### config.mk
export PLATFORM = asap7
export DESIGN_NAME = hs_pipeline_ctrl
export DESIGN_NICKNAME = d
export VERILOG_FILES = /design/src/rtl/hs_pkg.sv /design/src/rtl/hs_stage.sv /design/src/rtl/hs_pipeline_ctrl.sv
export SDC_FILE = /design/constraint.sdc
export NUM_CORES = 1
export LEC_CHECK = 0
export BUFFER_PORTS_ARGS = -buffer_cell BUFx3_ASAP7_75t_R
export CAP_MARGIN = 20
export CORE_MARGIN = 2
export CORE_UTILIZATION = 45
export CORNER = TC
export DETAILED_ROUTE_END_ITERATION = 12
export GPL_ROUTABILITY_DRIVEN = 0
export HOLD_SLACK_MARGIN = 12.0
export MAX_ROUTING_LAYER = M5
export PLACE_DENSITY_LB_ADDON = 0.2
export REMOVE_ABC_BUFFERS = 1
export SLEW_MARGIN = 20
export SYNTH_ARGS = -nofsm -noshare
export SYNTH_HDL_FRONTEND = slang
export SYNTH_SLANG_ARGS = --single-unit
### constraint.sdc
# times in ps, capacitances in fF
create_clock -name clk -period 344 [get_ports clk]
set_input_delay 86 -clock clk [delete_from_list [all_inputs] [get_ports clk]]
set_output_delay 86 -clock clk [all_outputs]
set_load 2 [all_outputs]
### src/rtl/hs_pkg.sv
// Shared sizing helper and stage-rule constants for the 4-phase pipeline controller.
package hs_pkg;

    // Stage-rule documentation constants: one edge each for capture,
    // ack propagate, release and left return-to-zero across a stage boundary.
    localparam int STAGE_FWD_EDGES = 4;

    typedef enum logic [1:0] {
        RULE_HOLD    = 2'd0,
        RULE_CAPTURE = 2'd1,
        RULE_RTZ     = 2'd2,
        RULE_RELEASE = 2'd3
    } hs_rule_e;

    function automatic int cnt_w(input int depth);
        return $clog2(depth + 1);
    endfunction

endpackage

### src/rtl/hs_stage.sv
// One 4-phase bundled-data stage: request/ack/data flops and the capture, RTZ and release rules.
module hs_stage #(
    parameter int WIDTH = 8
) (
    input  logic             clk,
    input  logic             rst,
    input  logic             i_req,
    input  logic             i_ack,
    input  logic [WIDTH-1:0] i_din,
    output logic             o_req,
    output logic             o_ack,
    output logic [WIDTH-1:0] o_dout
);

    logic             r_req;
    logic             r_ack;
    logic [WIDTH-1:0] r_dout;
    logic             w_capture;

    // Capture needs an idle stage and a downstream that has finished its own RTZ.
    assign w_capture = i_req & ~r_ack & ~r_req & ~i_ack;

    always_ff @(posedge clk or negedge rst) begin
        if (!rst) begin
            r_req  <= 1'b0;
            r_ack  <= 1'b0;
            r_dout <= '0;
        end else if (w_capture) begin
            r_req  <= 1'b1;
            r_ack  <= 1'b1;
            r_dout <= i_din;
        end else begin
            // Release and RTZ are independent and may both fire on one edge.
            if (r_ack & ~i_req) r_ack <= 1'b0;
            if (r_req & i_ack)  r_req <= 1'b0;
        end
    end

    assign o_req  = r_req;
    assign o_ack  = r_ack;
    assign o_dout = r_dout;

endmodule

### src/rtl/hs_pipeline_ctrl.sv
// DEPTH-stage 4-phase bundled-data pipeline with occupancy reporting.
module hs_pipeline_ctrl
    import hs_pkg::*;
#(
    parameter  int WIDTH = 8,
    parameter  int DEPTH = 4,
    localparam int CNT_W = cnt_w(DEPTH)
) (
    input  logic             clk,
    input  logic             rst,
    input  logic             lreq,
    output logic             lack,
    input  logic [WIDTH-1:0] ldata,
    output logic             rreq,
    input  logic             rack,
    output logic [WIDTH-1:0] rdata,
    output logic [CNT_W-1:0] count,
    output logic             full,
    output logic             empty
);

    // Chain index k is the boundary on the left of stage k; index DEPTH faces the consumer.
    logic [DEPTH:0]            w_req;
    logic [DEPTH:0]            w_ack;
    logic [DEPTH:0][WIDTH-1:0] w_data;
    logic [CNT_W-1:0]          w_count;

    assign w_req[0]      = lreq;
    assign w_data[0]     = ldata;
    assign w_ack[DEPTH]  = rack;

    for (genvar k = 0; k < DEPTH; k++) begin : g_stage
        hs_stage #(.WIDTH(WIDTH)) u_stage (
            .clk    (clk),
            .rst    (rst),
            .i_req  (w_req[k]),
            .i_ack  (w_ack[k+1]),
            .i_din  (w_data[k]),
            .o_req  (w_req[k+1]),
            .o_ack  (w_ack[k]),
            .o_dout (w_data[k+1])
        );
    end

    always_comb begin
        w_count = '0;
        for (int k = 1; k <= DEPTH; k++) begin
            w_count = w_count + CNT_W'(w_req[k]);
        end
    end

    assign lack  = w_ack[0];
    assign rreq  = w_req[DEPTH];
    assign rdata = w_data[DEPTH];
    assign count = w_count;
    assign full  = (w_count == CNT_W'(DEPTH));
    assign empty = (w_count == '0);

endmodule

==> flow_metrics.py, run 1 <==
metrics = {
    "drt": {
        "vias": 1625,
        "wl_per_cell_microns": 1.54,
        "final_antenna_net_count": 0,
        "drc_errors": 0,
        "drt-initial-drc-count": 26,
        "wirelength_microns": 437,
        "drt_first_pass_iters": 2,
        "vias_per_cell": 5.74,
    },
    "die": {
        "start_util": 0.483,
        "num_io_pins": 27,
        "coreArea_sq_um": 55.5,
        "core.rowCount": 27,
        "die_y_microns": 11.7,
        "dieArea_sq_um": 137,
        "die_w_microns": 11.7,
    },
    "worst_setup_path": {
        "cp.arrival_ps": 283,
        "worstPathMaxFanout": 3,
        "critical_path.top_delay_family": "flip-flops",
        "timing.rr.start": "g_stage[0].u_stage.o_req$_DFFE_PN0P_",
        "endpoint_kind": "primary output",
        "reg2reg_depth": 4,
        "path_buf_inv": 4,
        "path_cells": "FAx1, BUFx3, INVx2, OR4x2, INVx2, BUFx6f",
        "cp_common_cell": "INVx2",
        "required_ps": 258,
        "cpMaxStageDelayCell": "DFFASRHQNx1",
        "critical-path-max-stage-delay_ps": 73,
        "path_depth": 6,
        "cp-startpoint": "g_stage[3].u_stage.o_req$_DFFE_PN0P_",
        "criticalPathCategory": "flip-flop to primary output",
        "cp-start-kind": "flip-flop",
    },
    "cts": {
        "clkTransAtPathRegs_ps": 33,
        "numCtsBuffers": 5,
        "cts_tree": "done",
        "clock-sinks": 40,
        "h-tree-depth": 2,
        "cts_buffer_depth": 2,
        "cts-root-buf": "BUFx2",
        "insertion_delay_ps": 52,
    },
    "synth": {
        "netlist.top_cell.by_area": "DFFASRHQNx1",
        "synth.avg_cell_area_sq_um": 0.164,
        "yosysWarnings": 1,
        "ys_seq_area_frac": 0.566,
        "yosysTopAreaCellShare": 0.566,
        "ys_ff_latch": 40,
        "syn_area_sq_um": 26.8,
        "postSynthCellCount": 163,
        "yosys-top-cells-area": "DFFASRHQNx1, AOI21x1, AND4x1",
        "ys_types": 22,
    },
    "global_route": {
        "grt_pass1_wl_microns": 755,
        "grt_overflow": 0,
        "grt_pass1_vias": 1606,
        "grtUsageTotal": 0.0547,
        "grt_max_degree": 41,
    },
    "timing": {
        "rsz0062_at_grt": "true",
        "holdWs_ps": 43.2,
        "setup_ws_ps": -25.1,
        "fin_crit_sh": 1.07,
        "finalSetupViolations": 4,
        "hold_violations": 0,
        "fin_worst_skew_ps": 4.62,
        "slew_violations": 0,
        "period_needed_ps": 369,
        "worstMarginPinSlew_ps": 138,
        "fmax_ghz": 2.71,
        "maxSlewHeadroom": 0.567,
    },
    "place": {
        "dp_hpwl_microns": 346,
        "port_buffers": 26,
        "placed_cells": 274,
    },
    "status": {
        "violations": "setup timing",
        "status": "complete, but fails checks",
    },
    "power_and_ir_drop": {
        "pwr_density_cell_nw_per_um2": 22100,
        "ir_worst_vdd_mv": 5.29,
        "power_mw": 0.720,
        "power_leakage_nw": 20.3,
    },
    "cells_and_area": {
        "diodes": 0,
        "area_growth_pct": 21.7,
        "layout_common_cells": "DFFASRHQNx1, TIEHIx1, BUFx3",
        "layout-drive-gt1-share": 0.262,
        "final_util": 0.588,
        "fin_nets": 242,
        "final_cells": 283,
    },
    "run": {
        "maxCapViolations": 0,
    },
    "hold_path": {
        "hold_path.class": "primary input to async pin",
    },
}
## sequential cells by signal, summed over array words and instances, names as in the netlist
name and count:
g_stage.u_stage.o_req 4, g_stage.u_stage.o_dout 32, g_stage.u_stage.o_ack 4
## metrics by stage
step	worst slack [ps]	area (sq um)	setup TNS, ps
final	-25.1	32.6	-86.9
after global routing	-39.3	32.6	-143
after global placement	21.4	31.5	0
after floorplan	1.94	27.3	0
after detailed placement	12.1	31.5	0
after CTS	-27.3	32.6	-95.0
## path summary, 6_finish.rpt
kind / slack (ps) / to
max in group asynchronous: 269 / g_stage[0].u_stage.o_dout[3]$_DFFE_PN0P_
hold / removal: 43 / g_stage[3].u_stage.o_ack$_DFFE_PN0P_
hold reg to reg: 56 / g_stage[2].u_stage.o_dout[7]$_DFFE_PN0P_
setup reg to reg: 95 / g_stage[0].u_stage.o_dout[5]$_DFFE_PN0P_
min in group clk: 47 / g_stage[0].u_stage.o_dout[1]$_DFFE_PN0P_
setup / recovery: -25 / full
## layer usage
metal  vias up  track usage  wire length [microns]
M7           -            -                      0
M6           0            -                      0
M5           0       0.0120                     12
M4          16       0.0193                     31
M3          67       0.0865                    225
M2         890       0.0861                    168
M1         652            -                      -
## cell type report
cell class	count	area (sq um)
fillers	303	22.9
flip-flops and latches	40	15.2
multi-input cells	90	9.49
repair buffers	33	3.12
tie cells	40	1.75
well taps	54	1.57
inverters	19	0.875
clock buffers	7	0.642
## power by group
part / leakage (nW) / switching (mW) / internal [mW]
registers: 7.30 / 0.0587 / 0.236
logic: 12.3 / 0.170 / 0.185
clock network: 0.716 / 0.0406 / 0.0298
## cells in the mapped netlist
cell and n:
AND5x1 8, DFFASRHQNx1 40, XNOR2x2 2, AO21x2 2, AND4x2 1, OR4x1 2, AOI21x1 24, BUFx3 3
INVx2 1, NOR2x1 8, FAx1 1, AND2x2 8, OA21x2 2, INVx1 18, BUFx6f 1, AO21x1 12
TIEHIx1 1, AND4x1 17, BUFx12f 1, OR4x2 2, BUFx2 8, NAND2x1 1
## cells by family (layout without fill, tap and decap cells)
family | after synthesis | after routing | share of synthesized area
simple gates | 47 | 47 | 0.176
flops | 40 | 40 | 0.566
other cells | 1 | 40 | 0.00163
compound gates | 40 | 40 | 0.159
buf+inv | 32 | 59 | 0.0783
xor+xnor | 2 | 2 | 0.0120
fa+ha+maj | 1 | 1 | 0.00762
## what timing repair did
action | CTS | global route
pin swaps | 4 | 0
gates cloned | 0 | 0
gates resized for setup | 6 | 0
endpoints found under the setup margin | 4 | 4
hold buffers | 0 | 0
setup buffers | 2 | 0
Power figures use the tool's default switching activity.
==> run 2, diff against run 1 <==
--- a/config.mk
+++ b/config.mk
@@ -5,7 +5,7 @@
 export SDC_FILE = /design/constraint.sdc
 export NUM_CORES = 1
 export LEC_CHECK = 0
-export BUFFER_PORTS_ARGS = -buffer_cell BUFx3_ASAP7_75t_R
+export BUFFER_PORTS_ARGS = -buffer_cell BUFx4_ASAP7_75t_R
 export CAP_MARGIN = 20
 export CORE_MARGIN = 2
 export CORE_UTILIZATION = 45
==> run 2 against run 1 <==
The run still ends with setup timing unresolved. Cell count increased by 0.35%. Worst hold slack lost 4.1 ps. Global-route usage is 0.066 points lower. Critical endpoint is now count[1]. Largest power group unchanged. Core utilization is 0.66 points higher. Via count grew 0.62%. Routed wire length decreased by 2.5%. Power barely moved. Sequential power about the same. Clock power grew 2%. Die area stayed put. Maximum frequency decreased by 0.80%.
==> flow_metrics.py, run 2 (synthesized netlist as in run 1, its figures left out) <==
metrics = {
    "die": {
        "dieArea_sq_um": 137,
        "die_y_microns": 11.7,
        "start_util": 0.483,
        "num_io_pins": 27,
        "coreArea_sq_um": 55.5,
        "core.rowCount": 27,
        "die_w_microns": 11.7,
    },
    "drt": {
        "wl_per_cell_microns": 1.50,
        "drt_first_pass_iters": 4,
        "vias": 1635,
        "wirelength_microns": 426,
        "drt-initial-drc-count": 56,
        "vias_per_cell": 5.76,
        "final_antenna_net_count": 0,
        "drc_errors": 0,
    },
    "global_route": {
        "grtUsageTotal": 0.0540,
        "grt_max_degree": 41,
        "grt_overflow": 0,
        "grt_pass1_wl_microns": 745,
        "grt_pass1_vias": 1583,
    },
    "worst_setup_path": {
        "path_depth": 5,
        "path_cells": "FAx1, BUFx3, NAND2x1, XNOR2x2, BUFx6f",
        "critical_path.top_delay_family": "flip-flops",
        "required_ps": 258,
        "r2r_setup_slack_ps": 96,
        "worstPathMaxFanout": 2,
        "cp-start-kind": "flip-flop",
        "cpMaxStageDelayCell": "DFFASRHQNx1",
        "cp.arrival_ps": 286,
        "criticalPathCategory": "flip-flop to primary output",
        "endpoint_kind": "primary output",
        "path_buf_inv": 2,
        "reg2reg_depth": 4,
        "critical-path-max-stage-delay_ps": 76,
    },
    "cts": {
        "cts-root-buf": "BUFx2",
        "h-tree-depth": 2,
        "insertion_delay_ps": 54,
        "numCtsBuffers": 5,
        "cts_tree": "done",
        "clkTransAtPathRegs_ps": 36,
        "clock-sinks": 40,
        "cts_buffer_depth": 2,
        "hold_buffers": 0,
    },
    "cells_and_area": {
        "area_growth_pct": 23.1,
        "nFillCells": 307,
        "layout-drive-gt1-share": 0.261,
        "diodes": 0,
        "final_util": 0.594,
        "layout_common_cells": "DFFASRHQNx1, TIEHIx1, AOI21x1",
        "fin_nets": 242,
        "largest_reg_flops": 32,
        "stdcell_area_sq_um": 33.0,
    },
    "timing": {
        "finalSetupViolations": 4,
        "holdWs_ps": 39.1,
        "fmax_ghz": 2.69,
        "fin_tns_setup_ps": -87.8,
        "maxSlewHeadroom": 0.574,
        "worstMarginPinSlew_ps": 136,
        "fin_crit_sh": 1.08,
        "slew_violations": 0,
        "fin_worst_skew_ps": 5.75,
        "period_needed_ps": 372,
        "setup_ws_ps": -28.1,
        "rsz0062_at_grt": "true",
        "hold_violations": 0,
    },
    "power_and_ir_drop": {
        "pwr_density_cell_nw_per_um2": 21800,
        "ir_worst_vdd_mv": 4.97,
        "power_mw": 0.720,
        "power_leakage_nw": 20.8,
    },
    "place": {
        "dp_hpwl_microns": 350,
        "placed_area_sq_um": 31.9,
        "port_buffers": 26,
    },
    "run": {
        "maxCapViolations": 0,
    },
    "status": {
        "violations": "setup timing",
        "status": "complete, but fails checks",
    },
    "hold_path": {
        "hold_path.class": "primary input to async pin",
    },
}
[run 2: cell count changes in the layout (fill, tap and decap cells not counted)]
cell	before	now
BUFx10	1	0
INVx1	16	17
BUFx8	0	1
INVx4	0	1
INVx2	3	2
BUFx4	0	22
BUFx3	29	7
[run 2: worst paths after layout]
path                                                                 end                                startpoint
worst min register to register  g_stage[2].u_stage.o_dout[1]$_DFFE_PN0P_  g_stage[2].u_stage.o_dout[1]$_DFFE_PN0P_
max in group asynchronous           g_stage[1].u_stage.o_req$_DFFE_PN0P_                                       rst
min in group clk                g_stage[0].u_stage.o_dout[0]$_DFFE_PN0P_                                  ldata[0]
worst max register to register  g_stage[2].u_stage.o_dout[3]$_DFFE_PN0P_      g_stage[2].u_stage.o_req$_DFFE_PN0P_
worst max-delay path                                            count[1]      g_stage[3].u_stage.o_req$_DFFE_PN0P_
worst min-delay path                g_stage[3].u_stage.o_ack$_DFFE_PN0P_                                       rst
[run 2: area by class of cell]
cell class                 count  area, sq um  share of cell area
clock buffer                   7        0.612              0.0186
tie                           40         1.75              0.0531
multi-input combinational     90         9.49               0.288
inverter                      19        0.860              0.0261
clock inverter                 1       0.0875             0.00265
tap                           54         1.57              0.0477
timing repair buffer          33         3.44               0.104
sequential                    40         15.2               0.460
[run 2: what timing repair did]
action	4_1_cts	5_1_grt
gates resized for setup	9	0
setup buffers	2	0
pin swaps	4	2
setup endpoints to repair	4	4
[run 2: where the power goes]
part,switching (mW),total (mW),leakage (nW),internal [mW]
clock network,0.0431,0.0718,0.750,0.0287
logic,0.165,0.354,12.7,0.189
registers,0.0580,0.294,7.30,0.236
total,0.266,0.720,20.8,0.454
[run 2: through the flow]
step                      worst slack (ps)  std cells
after floorplan                       1.94        189
after global placement                16.8        274
after detailed placement              7.24        274
after CTS                            -28.6        284
after global routing                 -41.3        284
final                                -28.1        284
[run 2: metal layers]
layer  wire length (microns)  track usage
M2                       150       0.0835
M3                       225       0.0850
M4                        39       0.0216
M5                        10       0.0117
M6                         0            -
M7                         0            -
